--- src/rtl/cache_arbiter_pkg.sv ---
// -----------------------------------------------------------------------------
// cache_arbiter_pkg
// Shared types and helpers for the I/D-cache miss arbiter.
//   arb_state_t       : arbiter FSM states
//   arb_grant_t       : which requester owns (or last owned) the memory port
//   line_offset_bits(): byte-offset bits within one cache line
// -----------------------------------------------------------------------------
package cache_arbiter_pkg;

  typedef enum logic [2:0] {
    IDLE,
    SERVE_I,
    SERVE_D,
    DONE_I,
    DONE_D
  } arb_state_t;

  typedef enum logic {
    GRANT_I = 1'b0,
    GRANT_D = 1'b1
  } arb_grant_t;

  // Offset bits for the default 256-bit line.
  localparam int LINE_OFS_BITS = 5;

  function automatic int line_offset_bits(input int line_width);
    return $clog2(line_width / 8);
  endfunction

endpackage : cache_arbiter_pkg

--- src/rtl/cache_arbiter_rr_pick.sv ---
// -----------------------------------------------------------------------------
// arb_rr_pick
// Combinational round-robin pick between the I-side and D-side requesters.
//   i_req      in   I-side request pending
//   d_req      in   D-side request pending (read or write)
//   last_grant in   side granted most recently
//   valid      out  at least one request pending
//   pick       out  side to grant; on conflict, the side not granted last
// -----------------------------------------------------------------------------
module arb_rr_pick
  import cache_arbiter_pkg::*;
(
  input  logic       i_req,
  input  logic       d_req,
  input  arb_grant_t last_grant,
  output logic       valid,
  output arb_grant_t pick
);

  always_comb begin
    valid = i_req | d_req;
    // D wins when it is alone, or when both ask and I had the port last.
    if (d_req && (!i_req || last_grant == GRANT_I)) begin
      pick = GRANT_D;
    end else begin
      pick = GRANT_I;
    end
  end

endmodule : arb_rr_pick

--- src/rtl/cache_arbiter.sv ---
// -----------------------------------------------------------------------------
// cache_arbiter
// Shares one line-wide memory port between I-cache fills and D-cache
// fills/writebacks. One requester is granted at a time; its line-aligned
// address, operation and write data are latched on the grant edge, the memory
// port is driven until mem_resp, the returned line is buffered, and a
// one-cycle resp pulse hands it back. Conflicts alternate round-robin.
//
// Ports
//   clk, rst                 clock, asynchronous active-high reset
//   i_read, i_address        I-cache fill request (held until i_resp)
//   i_rdata, i_resp          I-side returned line and completion pulse
//   d_read, d_write          D-cache fill / writeback request (held until d_resp)
//   d_address, d_wdata       D-side address and writeback line
//   d_rdata, d_resp          D-side returned line and completion pulse
//   mem_read, mem_write      memory strobes
//   mem_address, mem_wdata   line-aligned address and write line to memory
//   mem_rdata, mem_resp      line from memory and its one-cycle completion
// -----------------------------------------------------------------------------
module cache_arbiter
  import cache_arbiter_pkg::*;
#(
  parameter int LINE_WIDTH = 256,
  parameter int ADDR_WIDTH = 32,
  parameter bit D_FIRST    = 1'b1
) (
  input  logic                  clk,
  input  logic                  rst,
  input  logic                  i_read,
  input  logic [ADDR_WIDTH-1:0] i_address,
  output logic [LINE_WIDTH-1:0] i_rdata,
  output logic                  i_resp,
  input  logic                  d_read,
  input  logic                  d_write,
  input  logic [ADDR_WIDTH-1:0] d_address,
  input  logic [LINE_WIDTH-1:0] d_wdata,
  output logic [LINE_WIDTH-1:0] d_rdata,
  output logic                  d_resp,
  output logic                  mem_read,
  output logic                  mem_write,
  output logic [ADDR_WIDTH-1:0] mem_address,
  output logic [LINE_WIDTH-1:0] mem_wdata,
  input  logic [LINE_WIDTH-1:0] mem_rdata,
  input  logic                  mem_resp
);

  localparam int OFS = line_offset_bits(LINE_WIDTH);

  arb_state_t            state, state_next;
  arb_grant_t            last_grant;
  arb_grant_t            pick;
  logic                  req_valid;
  logic                  grant;
  logic                  op_write;
  logic [ADDR_WIDTH-1:0] req_addr;

  arb_rr_pick u_rr_pick (
    .i_req      (i_read),
    .d_req      (d_read | d_write),
    .last_grant (last_grant),
    .valid      (req_valid),
    .pick       (pick)
  );

  assign grant    = (state == IDLE) && req_valid;
  assign req_addr = (pick == GRANT_D) ? d_address : i_address;

  // NOTE: every output of this block gets a default before the case, so no
  // path leaves a value unassigned and no latch is inferred.
  always_comb begin
    state_next = state;
    mem_read   = 1'b0;
    mem_write  = 1'b0;
    i_resp     = 1'b0;
    d_resp     = 1'b0;
    unique case (state)
      IDLE: begin
        if (req_valid) state_next = (pick == GRANT_D) ? SERVE_D : SERVE_I;
      end
      SERVE_I: begin
        // Strobes come from the latched operation, never the live request.
        mem_read = 1'b1;
        if (mem_resp) state_next = DONE_I;
      end
      SERVE_D: begin
        mem_read  = !op_write;
        mem_write = op_write;
        if (mem_resp) state_next = DONE_D;
      end
      DONE_I: begin
        i_resp     = 1'b1;
        state_next = IDLE;
      end
      DONE_D: begin
        d_resp     = 1'b1;
        state_next = IDLE;
      end
      default: state_next = IDLE;
    endcase
  end

  // NOTE: sequential state uses non-blocking assignments so every register
  // samples pre-edge values regardless of statement order.
  always_ff @(posedge clk or posedge rst) begin
    if (rst) begin
      state       <= IDLE;
      last_grant  <= D_FIRST ? GRANT_I : GRANT_D;
      op_write    <= 1'b0;
      mem_address <= '0;
      mem_wdata   <= '0;
      i_rdata     <= '0;
      d_rdata     <= '0;
    end else begin
      state <= state_next;
      if (grant) begin
        last_grant  <= pick;
        mem_address <= {req_addr[ADDR_WIDTH-1:OFS], {OFS{1'b0}}};
        // Write wins when d_read and d_write are raised together.
        op_write    <= (pick == GRANT_D) && d_write;
        if (pick == GRANT_D) mem_wdata <= d_wdata;
      end
      // The per-side rdata registers are the line buffers; writes leave them alone.
      if (mem_resp && !op_write) begin
        if (state == SERVE_I) i_rdata <= mem_rdata;
        if (state == SERVE_D) d_rdata <= mem_rdata;
      end
    end
  end

  a_d_read_write_exclusive : assert property (
    @(posedge clk) disable iff (rst) !(d_read && d_write)
  );

endmodule : cache_arbiter

--- config.mk ---
export PLATFORM = asap7
export DESIGN_NAME = cache_arbiter
export DESIGN_NICKNAME = d
export VERILOG_FILES = /design/src/rtl/cache_arbiter_pkg.sv /design/src/rtl/cache_arbiter_rr_pick.sv /design/src/rtl/cache_arbiter.sv
export SDC_FILE = /design/constraint.sdc
export NUM_CORES = 1
export LEC_CHECK = 0
export BUFFER_PORTS_ARGS = -buffer_cell BUFx2_ASAP7_75t_R
export CAP_MARGIN = 20
export CORE_AREA = 2.5 2.5 44.5 44.7
export CORNER = BC
export CTS_BUF_LIST = BUFx8_ASAP7_75t_R
export CTS_CLUSTER_DIAMETER = 40
export CTS_CLUSTER_SIZE = 24
export DETAILED_ROUTE_END_ITERATION = 10
export DIE_AREA = 0 0 47 47.2
export GPL_TIMING_DRIVEN = 0
export PLACE_DENSITY = 0.57
export SYNTH_ARGS = -nofsm -noshare
export SYNTH_HDL_FRONTEND = slang
export SYNTH_SLANG_ARGS = --single-unit
export TNS_END_PERCENT = 50
--- constraint.sdc ---
# times in ps, capacitances in fF
create_clock -name clk -period 4290 [get_ports clk]
set_input_delay 643.5 -clock clk [delete_from_list [all_inputs] [get_ports clk]]
set_output_delay 643.5 -clock clk [all_outputs]
set_load 1 [all_outputs]
==> results of run 1 <==
==> worst min path at each step <==
stage | slack (ps) | cells after the start | start | to
floorplan | 47 | 2 | d_rdata[100] | d_rdata[100]
global route | 49 | 2 | d_rdata[173] | d_rdata[173]
detailed placement | 48 | 2 | d_rdata[165] | d_rdata[165]
global placement | 48 | 2 | d_rdata[82] | d_rdata[82]
finish | 48 | 2 | d_rdata[156] | d_rdata[156]
CTS | 48 | 2 | d_rdata[19] | d_rdata[19]
==> logic make-up (layout without fill, tap and decap cells) <==
group | after synthesis | after routing | synth area share (%)
compound gates | 1088 | 1088 | 21.1
other cells | 2 | 805 | 0.0168
simple gates | 585 | 585 | 9.84
flops | 800 | 800 | 58.2
buf+inv | 1022 | 2451 | 10.8
==> through the flow <==
step	instance area, sq um	hold slack [ps]	util [%]
after global routing	680	49.4	38.8
after CTS	680	48.0	38.8
after detailed placement	673	47.6	38.3
after global placement	668	47.7	38.0
final	680	48.0	38.8
after floorplan	556	46.6	-
==> synthesized netlist by cell type <==
cell type    instances
INVx1              802
NAND2x1            261
AO21x1             287
AOI22x1              1
BUFx2              135
OA211x2              2
BUFx12f             22
AND4x1               1
TIELOx1              1
AND3x1               5
OR2x2              256
NOR2x1               2
OR4x1                1
OA21x2             769
OA31x2              27
BUFx3               57
AND2x2              57
AO22x1               1
AO221x1              1
DFFASRHQNx1        800
TIEHIx1              1
INVx2                1
NAND3x1              1
OR3x1                1
BUFx6f               5
==> worst max-delay path: cells and delay by family, from the launching register on <==
family / cells / cell delay [ps]
AND/OR/NAND/NOR: 1 / 21
flip-flops: 1 / 41
buffers and inverters: 5 / 114
==> layout make-up <==
| class | instances | area share [%] |
|---|---|---|
| tie | 805 | 5.17 |
| sequential | 800 | 44.6 |
| multi-input combinational | 1673 | 23.7 |
| clock inverter | 4 | 0.131 |
| inverter | 803 | 5.17 |
| timing repair buffer | 1386 | 15.4 |
| clock buffer | 39 | 1.00 |
| buffer | 219 | 3.13 |
| tap | 388 | 1.66 |
==> power groups by stage <==
stage               clock network, W  registers, W  logic, W
finish                      0.000132      0.000563  0.000821
global route                0.000141      0.000569  0.000866
detailed placement                 0      0.000572  0.000831
floorplan                          0      0.000595  0.000535
global placement                   0      0.000614  0.000826
CTS                         0.000133      0.000563  0.000834
==> sequential cells by signal (all words and copies together) (netlist names) <==
| register | cells |
|---|---|
| last_grant | 1 |
| mem_wdata | 256 |
| state | 3 |
| op_write | 1 |
| mem_address | 27 |
| i_rdata | 256 |
| d_rdata | 256 |
==> placed cells by master, fill, tap and decap left out, types with 16 or more instances in the layout <==
cell type / n
BUFx2: 1505
NAND2x1: 261
TIEHIx1: 800
BUFx16f: 16
OA31x2: 27
BUFx12f: 22
OA21x2: 769
BUFx8: 39
AND2x2: 57
BUFx3: 57
INVx1: 801
OR2x2: 256
AO21x1: 287
DFFASRHQNx1: 800
==> metal layers <==
metal	vias up	part of all wire [%]	GRT usage (%)	wire, microns
M7	-	0.013	0	3
M6	8	0.10	0.0548	23
M5	28	12	8.16	2830
M4	967	18	9.65	4100
M3	3373	40	20.3	9110
M2	22588	29	20.9	6610
M1	14254	-	-	-
==> flow_metrics.tcl, run 1 <==
set metrics [dict create \
    p_per_area_nw_per_um2 2230 \
    clock_skew_ps 6.91 \
    fmax_mhz 1110 \
    final_nets 6309 \
    seqPwrFrac_pct 37.1 \
    worst-setup-path-type "register to primary output" \
    path_max_fanout 10 \
    rsz0062_at_grt "no" \
    dieHeight_microns 47.2 \
    cts_hold_buffers 0 \
    rows 155 \
    peakVddDrop_v 0.000532 \
    min_path_type "register to register" \
    startpoint "state[0]" \
    drive_gt1_share_pct 48.2 \
    drtIter0Drc 855 \
    first_global_vias 36924 \
    slew_viol_final 0 \
    critPathCaptureType "primary output" \
    drv_cap 0 \
    min_period_ps 899 \
    avgSynthCellArea_sq_um 0.149 \
    placement.io_buffers 1370 \
    grt_pass1_wl_microns 29800 \
    crit_chain "BUFx3, INVx2, BUFx2, BUFx2, AND3x1, BUFx2" \
    tightest_slew_ps 154 \
    vias 41218 \
    endpoint "i_resp" \
    finalSetupViolCount 0 \
    fillers 8999 \
    grt_usage_pct 11.8 \
    r2r_start "state[0]" \
    ff_latch_area_sq_um 303 \
    cts_tree "done" \
    reg2reg_depth 8 \
    multi_input_area_sq_um 161 \
    viasPerCell 6.74 \
    fp.dieArea_sq_um 2220 \
    placedCellCount 6074 \
    finalWorstSetupSlack_ps 3391 \
    clkSlewWorstSetupHoldPaths_ps 22 \
    clock_latency_ps 76 \
    io_pins 1386 \
    dp_slack_ps 3417 \
    firstDrtPassIters 4 \
    cp_slowest_cell "DFFASRHQNx1" \
    post-route-period-util_pct 21.0 \
    p_leak_nw 336 \
    cts_resized 0 \
    n_antenna_cell 0 \
    r2r-end "d_rdata[228]" \
    sw_frac_of_total_pct 35.7 \
    status "finished clean" \
    finalPower_w 0.00152 \
    grt_max_degree 61 \
    netlist_instances 3497 \
    ys_warn_count 1 \
    cts_buffer_depth 3 \
    ant_nets 0 \
    cts-buffers-inserted 39 \
    hold_viol 0 \
    synthTopCellsByArea "DFFASRHQNx1 (58%), OA21x2 (15%), INVx1 (6.7%)" \
    gp_congestion 0.628 \
    fin_cells 6117 \
    start_kind "register" \
    syn2layout_area_growth_pct 30.5 \
    start_util_pct 29.7 \
    arrival_ps 256 \
    reg2reg_slack_ps 4040 \
    synth.distinct_cells 25 \
    slew_headroom_pct 52.0 \
    clkPwrFrac_pct 8.7 \
    synth.top_cell.area_share_pct 58.2 \
    critPathMaxStageDelay_ps 41 \
    netlist_area_sq_um 521 \
    power_frac_comb_pct 54.2 \
    routed_wl_microns 22700 \
    synth_top_area_cell "DFFASRHQNx1" \
    switchingPower_w 0.000541 \
    routedWlPerCell_microns 3.71 \
    fp.dieW_microns 47 \
    drcViolationCount 0 \
    p_int_w 0.000975 \
    clockRootBuffer "BUFx8" \
    final.setup.tns_ps 0 \
    cts_max_level 2 \
    seq_area_frac_synth_pct 58.2 \
    synth_seq_cells 800 \
    cts.sinks 800 \
    hpwlAfterDp_microns 19100 \
    overflow 0 \
    design.core.area_sq_um 1760 \
    cts_setup_buffers 0 \
    required_ps 3647 \
    cpMostUsedCell "BUFx2" \
]
(Power assumes the default switching activity.)
==> inputs of run 2 (changes only) <==
--- a/config.mk
+++ b/config.mk
@@ -5,6 +5,7 @@
 export SDC_FILE = /design/constraint.sdc
 export NUM_CORES = 1
 export LEC_CHECK = 0
+export ABC_AREA = 1
 export BUFFER_PORTS_ARGS = -buffer_cell BUFx2_ASAP7_75t_R
 export CAP_MARGIN = 20
 export CORE_AREA = 2.5 2.5 44.5 44.7
==> constraint.sdc (replaced) <==
# times in ps, capacitances in fF
create_clock -name clk -period 865 [get_ports clk]
set_input_delay 129.75 -clock clk [delete_from_list [all_inputs] [get_ports clk]]
set_output_delay 129.75 -clock clk [all_outputs]
set_load 1 [all_outputs]
==> run 2 against run 1 <==
  * The flow now finishes with violations (slew limit)
  * Synthesized cell count grew 7.2%
  * Wire length shrank 0.82%
  * Sequential power grew to 4.7 times the previous value
  * Worst hold slack lost 2.7 ps
  * Clock skew grew 0.92 ps
  * First-iteration DRC count shrank 3.6%
  * Largest cell class unchanged
==> flow_metrics.tcl, run 2 <==
set metrics [dict create \
    status "finished with violations" \
    violations "slew limit" \
    first_global_vias 36665 \
    cts_resized 0 \
    seq_area_frac_synth_pct 58.3 \
    worstHoldEndpoint "mem_address[28]" \
    drtIter0Drc 824 \
    cp_slowest_cell "BUFx24" \
    rsz0062_at_grt "no" \
    p_leak_nw 296 \
    critPathCaptureType "asynchronous set/reset pin" \
    hpwlAfterDp_microns 19000 \
    final_area_sq_um 678 \
    avgSynthCellArea_sq_um 0.139 \
    syn2layout_area_growth_pct 30.2 \
    netlist_instances 3749 \
    reg.largest.list "d_rdata: 256 flops, i_rdata: 256 flops, mem_wdata: 256 flops" \
    placement.io_buffers 1370 \
    hold_depth 3 \
    drv_cap 0 \
    fin_cells 6361 \
    post-route-util_pct 38.6 \
    finalSetupViolCount 0 \
    viasPerCell 6.59 \
    clock_skew_ps 7.84 \
    cts_setup_buffers 0 \
    cts_hold_buffers 0 \
    synth_flop_cell "DFFASRHQNx1" \
    firstDrtPassIters 4 \
    r2r_start "state[0]" \
    final_nets 6553 \
    start_util_pct 29.6 \
    cts.sinks 800 \
    synth.distinct_cells 18 \
    required_ps 965 \
    crit_chain "BUFx2, INVx11, BUFx24, BUFx24, BUFx24, BUFx24, BUFx24" \
    min_path_type "register to register" \
    fp.dieArea_sq_um 2220 \
    peakVddDrop_v 0.00267 \
    final_common_cell "BUFx2" \
    fp.dieW_microns 47 \
    hold_viol 0 \
    hold_path_startpoint "mem_address[28]" \
    rows 155 \
    drcViolationCount 0 \
    fmax_mhz 2260 \
    synth_seq_cells 800 \
    tightest_slew_ps 382 \
    post-route-period-util_pct 51.2 \
    grt_usage_pct 11.6 \
    p_per_area_nw_per_um2 9800 \
    synth_top_area_cell "DFFASRHQNx1" \
    overflow 0 \
    reg2reg_depth 6 \
    worst-setup-path-type "input port to asynchronous set/reset pin" \
    routedWlPerCell_microns 3.53 \
    clockRootBuffer "BUFx8" \
    hold_slack_ps 45.3 \
    final_cell_mix "BUFx2 (1,494), INVx1 (1,049), DFFASRHQNx1 (800), TIEHIx1 (800), AO21x1 (480)" \
    cts_tree "done" \
    routed_wl_microns 22500 \
    fillers 9306 \
    io_pins 1386 \
    start_kind "input port" \
    cpMostUsedCell "BUFx24" \
    arrival_ps 542 \
    n_antenna_cell 0 \
    path_max_fanout 125 \
    critPathMaxStageDelay_ps 49 \
    place_area_sq_um 670 \
    ys_warn_count 1 \
    design.core.area_sq_um 1760 \
    clkSlewWorstSetupHoldPaths_ps 20 \
    placedCellCount 6316 \
    slew_viol_final 77 \
    r2r-end "mem_wdata[8]" \
    yosysMostFrequentCell "INVx1" \
    cts_buffer_depth 3 \
    drive_gt1_share_pct 32.1 \
    synth_top_cells_by_count "INVx1 (1,050), DFFASRHQNx1 (800), AO21x1 (480)" \
    path_delay_family "buffers and inverters" \
    async_reset_ff_share_pct 100 \
    synthTopCellsByArea "DFFASRHQNx1 (58%), INVx1 (8.8%), AO21x1 (8.1%)" \
    grt_max_degree 135 \
    clock_latency_ps 77 \
    synth.top_cell.area_share_pct 58.3 \
    min_period_ps 443 \
    cts-buffers-inserted 39 \
    netlist_area_sq_um 521 \
    gp_congestion 0.654 \
    ant_nets 0 \
    cts_max_level 2 \
    reg2reg_slack_ps 595 \
    slew_headroom_pct -19.3 \
    vias 41927 \
    dieHeight_microns 47.2 \
    crit_buf_inv 7 \
    grt_pass1_wl_microns 29500 \
]
## run 2: final cells by class
| class | instances | area, sq um | area share [%] |
|---|---|---|---|
| clock inverter | 4 | 0.598 | 0.0882 |
| clock buffer | 39 | 6.82 | 1.01 |
| tie | 805 | 35.2 | 5.19 |
| timing repair buffer | 1378 | 103 | 15.2 |
| multi-input combinational | 1703 | 156 | 23.0 |
| sequential | 800 | 303 | 44.7 |
| buffer | 191 | 14.9 | 2.20 |
| tap | 388 | 11.3 | 1.67 |
| inverter | 1053 | 46.2 | 6.82 |
## run 2: cells by family after synthesis
group	after synthesis	synth area share, %
buffers and inverters	1244	11.7
AO/OA/AOI/OAI	858	15.7
AND/OR/NAND/NOR	845	14.3
flip-flops	800	58.3
other	2	0.0168
## run 2: where the power goes
part	switching, W	leakage, nW	total [W]	internal, W
clock network	0.000439	6.29	0.000649	0.000211
logic	0.00181	197	0.00337	0.00156
registers	0.000317	93.2	0.00263	0.00231
total	0.00256	296	0.00664	0.00408
## run 2: how the worst max path moves through the flow
stage / cells after the start / slack, ps / from / end
floorplan: 1 / 223 / rst / d_rdata[0]
global placement: 2 / -147 / rst / i_rdata[249]
detailed placement: 5 / 483 / rst / d_rdata[249]
CTS: 6 / 448 / state[2] / mem_read
global route: 7 / 431 / rst / mem_address[30]
finish: 7 / 422 / rst / mem_address[30]
## run 2: stage by stage
step / total power (W) / setup slack, ps / setup TNS, ps
2_1_floorplan: 0.00474 / 223 / 0
3_3_place_gp: 0.00610 / -147 / -37253
3_5_place_dp: 0.00606 / 483 / 0
4_1_cts: 0.00669 / 448 / 0
5_1_grt: 0.00690 / 431 / 0
6_report: 0.00664 / 422 / 0
## run 2: layer usage
layer | vias up | routed length, microns | GRT usage [%]
M7 | - | 4 | 0
M6 | 8 | 32 | 0.151
M5 | 20 | 2510 | 7.20
M4 | 946 | 4280 | 9.75
M3 | 3537 | 8510 | 18.8
M2 | 22878 | 7160 | 22.8
M1 | 14538 | - | -
## run 2: worst reg2reg max path, stage delays in order (launching register included)
cell and delay [ps]:
DFFASRHQNx1 59, INVx1 29, NOR2x2 22, NAND2x2 29, BUFx2 49, BUFx2 35, OA21x2 33
==> inputs of run 3 (changes only) <==
--- a/config.mk
+++ b/config.mk
@@ -16,7 +16,7 @@
 export DETAILED_ROUTE_END_ITERATION = 10
 export DIE_AREA = 0 0 47 47.2
 export GPL_TIMING_DRIVEN = 0
-export PLACE_DENSITY = 0.57
+export PLACE_DENSITY = 0.59
 export SYNTH_ARGS = -nofsm -noshare
 export SYNTH_HDL_FRONTEND = slang
 export SYNTH_SLANG_ARGS = --single-unit
==> constraint.sdc (replaced) <==
# times in ps, capacitances in fF
create_clock -name clk -period 400 [get_ports clk]
set_input_delay 60 -clock clk [delete_from_list [all_inputs] [get_ports clk]]
set_output_delay 60 -clock clk [all_outputs]
set_load 1 [all_outputs]
==> run 3 against run 2 <==
  * The flow still finishes with violations (slew limit)
  * Worst setup slack lost 390 ps
  * Worst hold slack worse by 34 ps
  * Clock skew fell by 0.92 ps
  * Global-route usage increased by 0.36 points
  * Register-to-register slack worse by 460 ps
  * Via count up 8.8%
  * Count of clock-buffer cells in the layout rose by 2
  * Critical path depth unchanged
  * Non-clock buffer count up 734
  * First-iteration DRC count rose by 6.9%
  * Sequential power is 120% higher
  * Cell area grew 8.1%
  * Critical path type unchanged
  * Largest cell class unchanged
==> flow_metrics.tcl, run 3 (synthesis results as in run 2) <==
set metrics [dict create \
    gp_congestion 0.659 \
    slew_headroom_pct -4.80 \
    tightest_slew_ps 335 \
    worst-setup-path-type "input port to asynchronous set/reset pin" \
    p_per_area_nw_per_um2 20000 \
    final_common_cell "BUFx2" \
    clockRootBuffer "BUFx8" \
    viasPerCell 6.43 \
    final_cell_mix "BUFx2 (2,225), INVx1 (1,049), DFFASRHQNx1 (800), TIEHIx1 (800), AO21x1 (480)" \
    final_area_sq_um 732 \
    grt_pass1_wl_microns 30800 \
    drv_cap 0 \
    rsz0062_at_grt "no" \
    design.core.area_sq_um 1760 \
    finalSetupViolCount 0 \
    fillers 9157 \
    drive_gt1_share_pct 39.5 \
    io_pins 1386 \
    n_antenna_cell 0 \
    drcViolationCount 0 \
    clock_skew_ps 6.91 \
    min_period_ps 367 \
    cts_tree "done" \
    reg2reg_slack_ps 136 \
    cts-buffers-inserted 39 \
    cts_max_level 2 \
    fmax_mhz 2730 \
    cts.sinks 800 \
    clock_latency_ps 76 \
    cts_buffer_depth 3 \
    drtIter0Drc 881 \
    dieHeight_microns 47.2 \
    post-route-period-util_pct 91.7 \
    firstDrtPassIters 5 \
    clkSlewWorstSetupHoldPaths_ps 23 \
    start_util_pct 29.6 \
    final_nets 7287 \
    overflow 0 \
    required_ps 498 \
    grt_max_degree 153 \
    reg.largest.list "d_rdata: 256 flops, i_rdata: 256 flops, mem_wdata: 256 flops" \
    hold_viol 0 \
    path_max_fanout 152 \
    place_area_sq_um 670 \
    fp.dieArea_sq_um 2220 \
    critPathCaptureType "asynchronous set/reset pin" \
    status "finished with violations" \
    p_leak_nw 329 \
    rows 155 \
    post-route-util_pct 41.7 \
    arrival_ps 465 \
    routedWlPerCell_microns 3.27 \
    placement.io_buffers 1370 \
    syn2layout_area_growth_pct 40.7 \
    peakVddDrop_v 0.00597 \
    min_path_type "input port to register" \
    routed_wl_microns 23200 \
    ant_nets 0 \
    cts_resized 0 \
    dp_slack_ps 39.8 \
    hold_slack_ps 11.1 \
    hpwlAfterDp_microns 19400 \
    start_kind "input port" \
    final.setup.tns_ps 0 \
    grt_usage_pct 12.0 \
    slew_viol_final 23 \
    finalWorstSetupSlack_ps 33.2 \
    violations "slew limit" \
    fp.dieW_microns 47 \
    first_global_vias 40546 \
    vias 45622 \
]
## run 3: changes by cell type in the layout (fill, tap and decap cells not counted), sizes merged
cell     change
INV          -4
BUF        +736
CKINVDC      +1
## run 3: layout make-up
cell class | count | area, sq um | share of cell area (%)
Sequential cell | 800 | 303 | 41.4
Timing Repair Buffer | 2112 | 158 | 21.5
Inverter | 1053 | 46.5 | 6.34
Clock buffer | 41 | 7.17 | 0.979
Tie cell | 805 | 35.2 | 4.81
Tap cell | 388 | 11.3 | 1.54
Multi-Input combinational cell | 1703 | 156 | 21.3
Buffer | 191 | 14.9 | 2.03
Clock inverter | 1 | 0.379 | 0.0518
## run 3: critical path: stages
cell        delay (ps)
BUFx2               22
CKINVDCx14           9
BUFx24              27
BUFx24              44
BUFx24              49
BUFx24              25
BUFx16f             19
## run 3: routing by layer
metal,GRT usage [%],wire (microns)
M2,23.9,7380
M3,21.1,9490
M4,9.14,4300
M5,5.62,1980
M6,0.0274,9
M7,0,1
## run 3: repair_timing
action / CTS / global route
hold buffers: 731 / 0
setup buffers: 0 / 0
setup endpoints to repair: 0 / 0
endpoints found under the hold margin: 554 / 0
## run 3: worst paths after layout
check / start / end / cells past startpoint
max: rst / d_rdata[15] / 7
min: mem_rdata[236] / d_rdata[236] / 3
max reg2reg: state[0] / mem_wdata[14] / 6
min reg2reg: op_write / op_write / 1
max in group clk: state[2] / mem_read / 6
min in group asynchronous: rst / mem_wdata[92] / 3
## run 3: where the power goes
part	internal (W)	switching, W	leakage [nW]
logic	0.00355	0.00402	230
registers	0.00500	0.000685	93.2
clock network	0.000474	0.000947	6.44
## run 3: through the flow
step,power [W],cells
detailed placement,0.0131,6317
finish,0.0147,7094
global route,0.0152,7094
floorplan,0.0102,4552
global placement,0.0132,6310
CTS,0.0147,7090
